File: src/rtl/chain_eval_sched.sv
// chain_eval_sched: round-robin front end that time-shares one multicycle
// chain evaluator between NUM_REQ requesters. It owns the operand register
// feeding the chain, waits SETTLE_CYCLES for the result, and returns it
// tagged with the requester ID.
module chain_eval_sched #(
  parameter int NUM_REQ       = 4,
  parameter int DATA_W        = 32,
  parameter int SETTLE_CYCLES = 4,
  parameter int CNT_W         = 16,
  parameter int ID_W          = $clog2(NUM_REQ)
) (
  input  logic                      clk,
  input  logic                      rst_n,
  input  logic [NUM_REQ-1:0]        req_valid,
  input  logic [NUM_REQ*DATA_W-1:0] req_data,
  output logic [NUM_REQ-1:0]        req_ready,
  output logic [DATA_W-1:0]         eval_operand,
  input  logic                      eval_result,
  output logic                      rsp_valid,
  output logic [ID_W-1:0]           rsp_id,
  output logic                      rsp_result,
  input  logic                      rsp_ready,
  output logic                      busy,
  output logic [CNT_W-1:0]          done_count
);

  // Settle counter only has to hold SETTLE_CYCLES-1; keep at least one bit.
  localparam int SC_W = (SETTLE_CYCLES > 1) ? $clog2(SETTLE_CYCLES) : 1;
  localparam logic [SC_W-1:0] SETTLE_LOAD = SC_W'(SETTLE_CYCLES - 1);
  localparam logic [ID_W-1:0] LAST_ID     = ID_W'(NUM_REQ - 1);

  typedef enum logic [1:0] {IDLE, SETTLE, RESPOND} state_t;

  state_t            state;
  state_t            state_nxt;
  logic [ID_W-1:0]   ptr;
  logic [ID_W-1:0]   ptr_nxt;
  logic [ID_W-1:0]   id_lat;
  logic [ID_W-1:0]   winner;
  logic              found;
  logic [DATA_W-1:0] sel_data;
  logic [SC_W-1:0]   settle_cnt;

  // Round-robin search: first valid index at or above the pointer, else the
  // lowest valid index (which is then below the pointer, i.e. wrapped).
  always_comb begin
    found  = 1'b0;
    winner = '0;
    for (int i = 0; i < NUM_REQ; i++) begin
      if (!found && req_valid[i] && (ID_W'(i) >= ptr)) begin
        found  = 1'b1;
        winner = ID_W'(i);
      end
    end
    for (int i = 0; i < NUM_REQ; i++) begin
      if (!found && req_valid[i]) begin
        found  = 1'b1;
        winner = ID_W'(i);
      end
    end
    ptr_nxt = (winner == LAST_ID) ? '0 : winner + 1'b1;
  end

  // Operand mux selecting the winner's data slice.
  always_comb begin
    sel_data = '0;
    for (int i = 0; i < NUM_REQ; i++) begin
      if (winner == ID_W'(i)) sel_data = req_data[i*DATA_W +: DATA_W];
    end
  end

  // State register.
  always_ff @(posedge clk) begin
    if (!rst_n) state <= IDLE;
    else        state <= state_nxt;
  end

  // Next-state logic; RESPOND always returns to IDLE before any new grant.
  always_comb begin
    state_nxt = state;
    case (state)
      IDLE:    if (found)              state_nxt = SETTLE;
      SETTLE:  if (settle_cnt == '0)   state_nxt = RESPOND;
      RESPOND: if (rsp_ready)          state_nxt = IDLE;
      default:                         state_nxt = IDLE;
    endcase
  end

  // Outputs: grant is combinational from request/state/pointer, busy from state.
  always_comb begin
    req_ready = '0;
    if (rst_n && (state == IDLE) && found) req_ready = NUM_REQ'(1) << winner;
    busy = (state != IDLE);
  end

  // Operand, pointer, settle counter, response and completion counter.
  always_ff @(posedge clk) begin
    if (!rst_n) begin
      ptr          <= '0;
      id_lat       <= '0;
      settle_cnt   <= '0;
      eval_operand <= '0;
      rsp_valid    <= 1'b0;
      rsp_id       <= '0;
      rsp_result   <= 1'b0;
      done_count   <= '0;
    end else begin
      case (state)
        IDLE: begin
          if (found) begin
            eval_operand <= sel_data;
            id_lat       <= winner;
            settle_cnt   <= SETTLE_LOAD;
            ptr          <= ptr_nxt;
          end
        end
        SETTLE: begin
          if (settle_cnt == '0) begin
            rsp_result <= eval_result;
            rsp_id     <= id_lat;
            rsp_valid  <= 1'b1;
          end else begin
            settle_cnt <= settle_cnt - 1'b1;
          end
        end
        RESPOND: begin
          if (rsp_ready) begin
            rsp_valid  <= 1'b0;
            done_count <= done_count + 1'b1;
          end
        end
        default: ;
      endcase
    end
  end

endmodule

File: config.mk
export PLATFORM = ihp-sg13g2
export DESIGN_NAME = chain_eval_sched
export DESIGN_NICKNAME = d
export VERILOG_FILES = /design/src/rtl/chain_eval_sched.sv
export SDC_FILE = /design/constraint.sdc
export NUM_CORES = 1
export LEC_CHECK = 0
export BUFFER_PORTS_ARGS = -buffer_cell sg13g2_buf_2
export CORE_ASPECT_RATIO = 1.25
export CORE_UTILIZATION = 31
export DETAILED_ROUTE_END_ITERATION = 6
export PLACE_DENSITY = 0.68
export SETUP_SLACK_MARGIN = 0.4
export SLEW_MARGIN = 20
export SYNTH_ARGS = -nofsm -noshare
export SYNTH_HDL_FRONTEND = slang
export SYNTH_SLANG_ARGS = --single-unit
File: constraint.sdc
create_clock -name clk -period 1.7 [get_ports clk]
set_input_delay 0.425 -clock clk [delete_from_list [all_inputs] [get_ports clk]]
set_output_delay 0.425 -clock clk [all_outputs]
set_load 0.005 [all_outputs]
# Word-level counts from Yosys, hierarchy flattened
# Cells that the tools add are included.
word_totals:
  reg_bits: 60
  latchBits: 0
  mem_bits_rw: 0
  romBits: 0
  in_bits: 136
  out_inout_bits: 57
  elab_cells: 87
  n_memories: 0
op_classes:
  n_addsub: 3
  multipliers: 0
  div: 0
  order_cmp: 3
  eq_ne: 9
  shifts: 1
  muxes: 31
  n_bitwise: 0
  reduce_logical: 31
ops:
  columns: ["op", "count"]
  rows:
  - ["two-way mux 32 bit", 4]
  - ["two-way mux 2 bit", 12]
  - ["adder 16 x 1 -> 16 bit, second input constant", 1]
  - ["logical AND 1 bit", 12]
  - ["two-way mux 1 bit", 11]
  - ["AND reduction 3 bit", 3]
  - ["inequality test 2 bit, second input constant", 4]
  - ["logical NOT 1 bit", 7]
  - ["equality test 2 bit, second input constant", 3]
  - ["logical NOT 2 bit", 3]
  - ["case mux 2 bit (3 select lines)", 1]
  - ["AND reduction 2 bit", 3]
  - ["nonzero test 2 bit", 3]
  - ["equality test 2 x 1 -> 1 bit, second input constant", 2]
  - ["greater-or-equal comparator 1 x 2 -> 1 bit, first input constant", 2]
  - ["two-way mux 4 bit", 1]
  - ["case mux 2 bit (2 select lines)", 1]
  - ["left shift 1 x 2 -> 4 bit, first input constant", 1]
  - ["adder 2 x 1 -> 2 bit, second input constant", 1]
  - ["greater-or-equal comparator 2 bit, first input constant", 1]
  - ["case mux 1 bit (2 select lines)", 1]
  - ["subtractor 2 x 1 -> 2 bit, second input constant", 1]

# Depth between registers and ports, before layout
# Gate-level depths: netlist of the first run.
depth:
  ltp_word: 31
  mapped_depth: 7
  depth_no_buf: 5

# Worst setup path after synthesis of the first run
# No wires, ideal clock.
synth_timing:
  path_type: "in2out"
  startpoint: "input req_valid[1]"
  endpoint: "output req_ready[3]"
  arrival_time_ns: 1.069
  slack_ns: 0.206
  cell_stages: 6
  path_cell_list: "or2_1 -> a21oi_1 -> and2_1 -> buf_1 -> buf_2 -> nor2b_1"
synth_via:
  elab_chain_len: 24
synth_lines:
  columns: ["item", "line", "text"]
  rows:
  - ["start, declared", "14", "input logic [NUM_REQ-1:0] req_valid,"]
  - ["logical AND 1 bit (2 in a row)", "50", "if (!found && req_valid[i] && (ID_W'(i) >= ptr)) begin"]
  - ["two-way mux 1 bit", "50", null]
  - ["logical NOT 1 bit", "50", null]
  - ["logical AND 1 bit (2 in a row)", "50", null]
  - ["two-way mux 1 bit", "50", null]
  - ["logical NOT 1 bit", "50", null]
  - ["logical AND 1 bit", "50", null]
  - ["two-way mux 1 bit", "50", null]
  - ["[6 not listed]", null, null]
  - ["logical NOT 1 bit", "56", "if (!found && req_valid[i]) begin"]
  - ["logical AND 1 bit", "56", null]
  - ["two-way mux 1 bit", "56", null]
  - ["logical NOT 1 bit", "56", null]
  - ["logical AND 1 bit", "56", null]
  - ["two-way mux 2 bit or two-way mux 1 bit (tied branches)", "56", null]
  - ["left shift 1 x 2 -> 4 bit or logical AND 1 bit (tied branches)", "92", "if (rst_n && (state == IDLE) && found) req_ready = NUM_REQ'(1) << winner;"]
  - ["two-way mux 4 bit *", "92", null]
  - ["end, declared", "16", "output logic [NUM_REQ-1:0] req_ready,"]
# Every way passes the cells marked *; elsewhere a longest branch is shown, timed or not.

# Final worst setup path of the first run
layout_timing:
  startpoint: "input req_valid[3]"
  endpoint: "output req_ready[1]"
layout_via:
  elab_chain_len: 16
layout_lines:
  columns: ["item", "line"]
  rows:
  - ["logical AND 1 bit", "50"]
  - ["two-way mux 1 bit", "50"]
  - ["logical NOT 1 bit", "56"]
  - ["logical AND 1 bit", "56"]
  - ["two-way mux 1 bit", "56"]
  - ["logical NOT 1 bit", "56"]
  - ["logical AND 1 bit", "56"]
  - ["two-way mux 1 bit", "56"]
  - ["logical NOT 1 bit", "56"]
  - ["logical AND 1 bit", "56"]
  - ["two-way mux 1 bit", "56"]
  - ["logical NOT 1 bit", "56"]
  - ["logical AND 1 bit", "56"]
  - ["two-way mux 2 bit or two-way mux 1 bit (tied branches)", "56"]
  - ["left shift 1 x 2 -> 4 bit or logical AND 1 bit (tied branches)", "92"]
  - ["two-way mux 4 bit *", "92"]
# Marked as above.

==> results of run 1 <==
## sequential cells by signal, indices dropped and copies added (netlist names)
signal        count
done_count       16
eval_operand     32
id_lat            2
ptr               2
rsp_id            2
rsp_result        1
rsp_valid         1
settle_cnt        2
state             2
## metrics by stage
step | cells | power (mW) | util
2_1_floorplan | 434 | 2.71 | -
3_3_place_gp | 643 | 3.06 | 0.435
3_5_place_dp | 643 | 3.08 | 0.435
4_1_cts | 681 | 5.11 | 0.488
5_1_grt | 688 | 5.36 | 0.501
6_report | 688 | 5.15 | 0.501
## critical path, delay by kind of cell
kind / cells / cell delay [ns]
and+or+nand+nor: 2 / 0.23
buffers and inverters: 3 / 0.29
AOI/OAI and AO/OA: 1 / 0.18
## logic make-up (layout without fill, tap and decap cells)
kind of cell,after synthesis,in the layout,share of synthesized area
simple gates,103,103,0.169
flops,60,60,0.463
mux,3,3,0.00858
compound gates,149,149,0.262
other cells,1,60,0.00114
buf+inv,43,297,0.0597
xor+xnor,16,16,0.0366
## placed cells by master, fill, tap and decap left out, types with 2 or more instances in the layout
| cell type | instances |
|---|---|
| and4_2 | 2 |
| tiehi | 60 |
| nor2_2 | 2 |
| and2_1 | 10 |
| dfrbpq_1 | 56 |
| mux2_1 | 3 |
| nand4_1 | 6 |
| a221oi_1 | 34 |
| or2_2 | 3 |
| nand2b_1 | 2 |
| xor2_1 | 8 |
| a21oi_1 | 38 |
| buf_1 | 44 |
| nand2_1 | 10 |
| nor4_2 | 2 |
| buf_8 | 15 |
| buf_16 | 18 |
| nor2b_1 | 3 |
| a21o_1 | 33 |
| nor2b_2 | 3 |
| or3_1 | 2 |
| xnor2_1 | 8 |
| dfrbpq_2 | 4 |
| buf_2 | 204 |
| o21ai_1 | 41 |
| nand3_1 | 4 |
| nand3b_1 | 33 |
| inv_1 | 12 |
| buf_4 | 4 |
| nor2_1 | 14 |
| or2_1 | 2 |
## what timing repair did
item	4_1_cts	5_1_grt
setup buffers	17	7
hold buffers	0	0
endpoints found under the setup margin	15	46
gates resized for setup	27	33
pin swaps	11	15
## cell type report
type / count / area [um^2]
Clock inverter: 4 / 21.8
Fill cell: 1144 / 9880
Clock buffer: 17 / 749
Sequential cell: 60 / 2950
Inverter: 8 / 43.5
Timing Repair Buffer: 268 / 2650
Tie cell: 60 / 435
Multi-Input combinational cell: 271 / 3060
## metal layers
metal	wire length, um	vias to the layer above	part of all wire
Metal4	769	2	0.040
Metal5	6	-	0.00031
Metal1	-	2006	-
Metal3	8670	118	0.45
Metal2	10000	1742	0.51
## worst max path at each step
stage | endpoint | start | cells past startpoint | slack, ns
finish | req_ready[1] | req_valid[3] | 6 | 0.15
global route | req_ready[1] | req_valid[3] | 6 | 0.12
CTS | req_ready[1] | req_valid[3] | 6 | 0.21
detailed placement | eval_operand[14]$_SDFFE_PN0P_ | req_valid[0] | 8 | 0.08
global placement | eval_operand[14]$_SDFFE_PN0P_ | req_valid[0] | 8 | 0.1
floorplan | req_ready[1] | req_valid[0] | 5 | 0.30
## power by group through the flow
| stage | clock (mW) | sequential (mW) | combinational, mW |
|---|---|---|---|
| 4_1_cts | 1.97 | 2.20 | 0.931 |
| 3_3_place_gp | 0 | 2.22 | 0.845 |
| 2_1_floorplan | 0 | 2.20 | 0.510 |
| 3_5_place_dp | 0 | 2.22 | 0.859 |
| 6_report | 1.94 | 2.20 | 1.01 |
| 5_1_grt | 2.05 | 2.22 | 1.10 |
==> impl_metrics.env, run 1 <==
export IMPL_vdd_ir_drop_max_mv=19.2
export IMPL_syn_area_per_cell_um2=16.9
export IMPL_design_area_um2=9910
export IMPL_totalWireLength_um=19500
export IMPL_die_area_um2=31800
export IMPL_metal4_usage=0.00376
export IMPL_yosysTopAreaCellShare=0.463
export IMPL_p_sw_mw=1.08
export IMPL_critPathRequiredTime_ns=1.27
export IMPL_r2r_slack_ns=0.27
export IMPL_grtUsagemetal2=0.201
export IMPL_syn_inst=375
export IMPL_drive_gt1_frac=0.382
export IMPL_max_slew_margin=0.918
export IMPL_synth_flop_cell="dfrbpq_1"
export IMPL_grt_pass1_vias=4101
export IMPL_cts_max_path_buffers=2
export IMPL_fmax_mhz=647
export IMPL_timing_final_ws_setup_ns=0.154
export IMPL_netlist_area_um2=6350
export IMPL_grt_max_degree=17
export IMPL_min_delay_path_depth=2
export IMPL_yosysTopAreaCell="dfrbpq_1"
export IMPL_worst_ep_arrival_time_ns=1.12
export IMPL_reg2reg_from="ptr[0]$_SDFFE_PN0P_"
export IMPL_min_period_ns=1.55
export IMPL_first_iter_violations=177
export IMPL_grt_busiest_layer="Metal2"
export IMPL_ys_ff_latch=60
export IMPL_hp_start="rsp_valid$_SDFFE_PN0P_"
export IMPL_worst_pin_slew_ns=0.206
export IMPL_post_place_ws_ns=0.0767
export IMPL_gp_congestion=0.653
export IMPL_slowest_delay_ns=0.18
export IMPL_p_comb_frac=0.196
export IMPL_hold_viol_final=0
export IMPL_r2r_end="eval_operand[7]$_SDFFE_PN0P_"
export IMPL_path_max_fanout=4
export IMPL_initial_core_util=0.321
export IMPL_crit_type="input pin to primary output"
export IMPL_status="complete, but fails checks"
export IMPL_fin_nets=822
export IMPL_dp_hpwl_um=15800
export IMPL_viasPerCell=5.62
export IMPL_ys_top_cells_by_area="dfrbpq_1 (46%), a221oi_1 (7.8%), a21o_1 (6.8%)"
export IMPL_hold_path_class="flip-flop to flip-flop"
export IMPL_rows=41
export IMPL_cts_sinks=60
export IMPL_p_leak_nw=694
export IMPL_drtAntennaViolNets=0
export IMPL_hold_ws_ns=0.305
export IMPL_worstHoldEndpoint="rsp_valid$_SDFFE_PN0P_"
export IMPL_drv_fanout=1
export IMPL_grt_usage=0.0824
export IMPL_synth_cell_types=33
export IMPL_path_clk_slew_ns=0.03
export IMPL_drc_errors=0
export IMPL_wl_per_cell_um=28.3
export IMPL_p_int_mw=4.08
export IMPL_p_clk_frac=0.376
export IMPL_root_buffer="buf_8"
export IMPL_p_sw_frac=0.209
export IMPL_slowest_stage="a221oi_1"
export IMPL_antenna_found_initial=0
export IMPL_area_growth_pct=56.1
export IMPL_die_h_um=195
export IMPL_numCtsBuffers=17
export IMPL_crit_path_frequent_cell="buf_2"
export IMPL_fin_crit_sh=0.909
export IMPL_gr_usage_metal3=0.132
export IMPL_post_dp_cell_area_um2=8610
export IMPL_cts_tree="done"
export IMPL_cp_cell_sequence="buf_16 -> or2_1 -> a221oi_1 -> buf_2 -> nor2b_2 -> buf_2"
export IMPL_io_pins=193
export IMPL_setup_tns_ns=0
export IMPL_maxCapViolCount=0
export IMPL_reg2regPathDepth=11
export IMPL_seqPwrFrac=0.428
export IMPL_finalSetupViolCount=0
export IMPL_core_um2=19800
export IMPL_yosysWarnings=1
export IMPL_skew_ns=0.00385
export IMPL_grt_pass1_wl_um=29000
export IMPL_diodes=0
export IMPL_htreeDepth=4
export IMPL_grt_ovfl_total=0
export IMPL_power_density_nw_per_um2=520
export IMPL_failed_checks="max-fanout violations"
export IMPL_yosysSeqAreaShare=0.463
export IMPL_vias=3868
export IMPL_io_buffers=192
export IMPL_die_w_um=163
export IMPL_nWellTaps=0
export IMPL_start_kind="input pin"
export IMPL_firstDrtPassIters=4
export IMPL_synth_most_common_cell="dfrbpq_1"
export IMPL_slew_viol_final=0
export IMPL_rsz0062_at_grt="true"
export IMPL_setup_worst_path_end_class="primary output"
export IMPL_insertion_delay_ns=0.29
export IMPL_synth_top_cells_by_count="dfrbpq_1 (60), o21ai_1 (41), a21oi_1 (39), a21o_1 (34), a221oi_1 (34)"
Power figures use the tool's default switching activity.
==> run 2, diff against run 1 <==
--- a/config.mk
+++ b/config.mk
@@ -9,7 +9,8 @@
 export CORE_ASPECT_RATIO = 1.25
 export CORE_UTILIZATION = 31
 export DETAILED_ROUTE_END_ITERATION = 6
-export PLACE_DENSITY = 0.68
+export GPL_TIMING_DRIVEN = 0
+export PLACE_DENSITY = 0.64
 export SETUP_SLACK_MARGIN = 0.4
 export SLEW_MARGIN = 20
 export SYNTH_ARGS = -nofsm -noshare
==> run 2 against run 1 <==
Against the previous run:
- the flow finishes with violations (max-fanout violations, negative setup slack)
- first-iteration DRC count is 37% higher
- critical path depth rose by 13
- non-clock buffer count up 38
- worst hold slack barely moved
- total power rose by 5.5%
- setup slack got worse by 0.25 ns
- combinational power increased by 28%
- register-to-register slack worse by 0.37 ns
- sequential share of layout area shrank 2.2 points
- final cell count is 5.5% higher
- via count rose by 4.4%
- core utilization rose by 4.2 points
- highest routed layer is now Metal4
==> impl_metrics.env, run 2 (synthesis gave the netlist of run 1 again) <==
export IMPL_io_pins=193
export IMPL_regArea_um2=2950
export IMPL_vdd_ir_drop_max_mv=13.4
export IMPL_crit_type="flip-flop to flip-flop"
export IMPL_hold_path_class="flip-flop to flip-flop"
export IMPL_maxCapViolCount=0
export IMPL_fmax_mhz=557
export IMPL_diodes=0
export IMPL_min_period_ns=1.80
export IMPL_finalSetupViolCount=32
export IMPL_root_buffer="buf_8"
export IMPL_drv_fanout=1
export IMPL_status="complete, but fails checks"
export IMPL_fin_crit_sh=1.06
export IMPL_hold_viol_final=0
export IMPL_fin_util=0.542
export IMPL_core_um2=19800
export IMPL_drc_errors=0
export IMPL_multi_input_area_um2=3070
export IMPL_failed_checks="max-fanout violations, negative setup slack"
export IMPL_layout_commonest_cell="buf_2"
export IMPL_io_buffers=191
export IMPL_cp_startpoint="ptr[1]$_SDFFE_PN0P_"
export IMPL_fin_nets=860
export IMPL_firstDrtPassIters=4
export IMPL_totalWireLength_um=21200
export IMPL_vias=4040
export IMPL_crit_path_frequent_cell="buf_1"
export IMPL_area_growth_pct=69.1
export IMPL_htreeDepth=4
export IMPL_finalPower_mw=5.44
export IMPL_power_density_nw_per_um2=507
export IMPL_numCtsBuffers=17
export IMPL_slowest_stage="dfrbpq_2"
export IMPL_worst_ep_arrival_time_ns=1.96
export IMPL_rsz0062_at_grt="true"
export IMPL_wl_metal3_um=9460
export IMPL_post_dp_cell_area_um2=8820
export IMPL_largest_register_ffs=32
export IMPL_cp_top_family="buffers and inverters"
export IMPL_fill_cells=1110
export IMPL_wl_per_cell_um=29.2
export IMPL_initial_core_util=0.321
export IMPL_first_iter_violations=242
export IMPL_largest_registers="eval_operand (32), done_count (16)"
export IMPL_worst_pin_slew_ns=0.210
export IMPL_setup_worst_path_end_class="flip-flop"
export IMPL_die_area_um2=31800
export IMPL_slew_viol_final=0
export IMPL_gp_congestion=0.635
export IMPL_crit_buf_inv=14
export IMPL_p_leak_nw=660
export IMPL_dp_hpwl_um=16900
export IMPL_drive_gt1_frac=0.398
export IMPL_grt_usage=0.0887
export IMPL_cts_sinks=60
export IMPL_rows=41
export IMPL_post_place_ws_ns=-0.207
export IMPL_wl_metal4_um=888
export IMPL_nWellTaps=0
export IMPL_critPathRequiredTime_ns=1.86
export IMPL_grt_max_degree=17
export IMPL_slowest_delay_ns=0.20
export IMPL_die_w_um=163
export IMPL_drtAntennaViolNets=0
export IMPL_grt_pass1_wl_um=31000
export IMPL_wl_metal2_um=10900
export IMPL_design_area_um2=10700
export IMPL_hp_start="rsp_valid$_SDFFE_PN0P_"
export IMPL_skew_ns=0.00282
export IMPL_insertion_delay_ns=0.29
export IMPL_cts_max_path_buffers=2
export IMPL_path_clk_slew_ns=0.03
export IMPL_timing_final_ws_setup_ns=-0.0969
export IMPL_grt_pass1_vias=4301
export IMPL_cp_cell_sequence="nand2b_1 -> a21oi_2 -> buf_1 -> buf_1 -> buf_1 -> buf_1 -> buf_1 -> buf_1 -> buf_1 -> buf_1 -> a221oi_1 -> buf_2 -> buf_2 -> buf_8 -> buf_16 -> buf_16 -> buf_16 -> nand3b_1 -> a21oi_1"
export IMPL_hold_buffers=0
export IMPL_r2r_slack_ns=-0.1
export IMPL_path_max_fanout=8
export IMPL_start_kind="flip-flop"
export IMPL_max_slew_margin=0.916
export IMPL_top_register="eval_operand"
export IMPL_antenna_found_initial=0
export IMPL_reg2reg_from="ptr[1]$_SDFFE_PN0P_"
export IMPL_viasPerCell=5.56
export IMPL_layout_common_cells="buf_2 (210), tiehi (60), buf_1 (59)"
export IMPL_cts_tree="done"
export IMPL_grt_ovfl_total=0
export IMPL_die_h_um=195
export IMPL_hold_ws_ns=0.305
==> run 2: changes by cell type in the layout (fill, tap and decap cells not counted), sizes merged <==
cell,before,now
buf,285,323
==> run 2: metal layers <==
layer	track usage	part of all wire	up-vias
Metal5	0	0	-
Metal3	0.141	0.45	114
Metal2	0.218	0.51	1838
Metal4	0.00278	0.042	0
Metal1	-	-	2088
==> run 2: metrics by stage <==
step | instances | setup TNS, ns
2_1_floorplan | 434 | 0
3_3_place_gp | 625 | 0
3_5_place_dp | 655 | -4.89
4_1_cts | 717 | 0
5_1_grt | 726 | -4.77
6_report | 726 | -1.62
==> run 2: worst register-to-register path: stages (launching register included) <==
cell	delay [ns]
dfrbpq_2	0.20
nand2b_1	0.09
a21oi_2	0.07
buf_1	0.08
buf_1	0.07
buf_1	0.07
buf_1	0.07
buf_1	0.07
buf_1	0.06
buf_1	0.07
buf_1	0.07
a221oi_1	0.09
buf_2	0.11
buf_2	0.08
buf_8	0.08
buf_16	0.07
buf_16	0.06
buf_16	0.07
nand3b_1	0.10
a21oi_1	0.09
==> run 2: power breakdown <==
group          switching [mW]  total [mW]  internal, mW
clock                   0.534        1.95          1.41
combinational           0.553        1.29         0.737
sequential             0.0662        2.20          2.14
total                    1.15        5.44          4.28
==> run 2: worst paths after layout <==
kind | to | depth (start not counted)
worst max-delay path | eval_operand[18]$_SDFFE_PN0P_ | 19
worst min-delay path | rsp_valid$_SDFFE_PN0P_ | 2
worst max register to register | eval_operand[18]$_SDFFE_PN0P_ | 19
worst min register to register | rsp_valid$_SDFFE_PN0P_ | 2
==> run 2: area by class of cell <==
class                      instances  share of cell area
multi-input combinational        271               0.286
sequential                        60               0.275
timing repair buffer             271               0.269
clock buffer                      17              0.0698
buffer                            35              0.0539
tie                               60              0.0406
inverter                           8             0.00423
clock inverter                     4             0.00203
==> run 2: what timing repair did <==
item / in CTS / in global routing
setup buffers: 41 / 9
resized for setup: 69 / 29
setup endpoints to repair: 45 / 50
pin swaps: 13 / 16
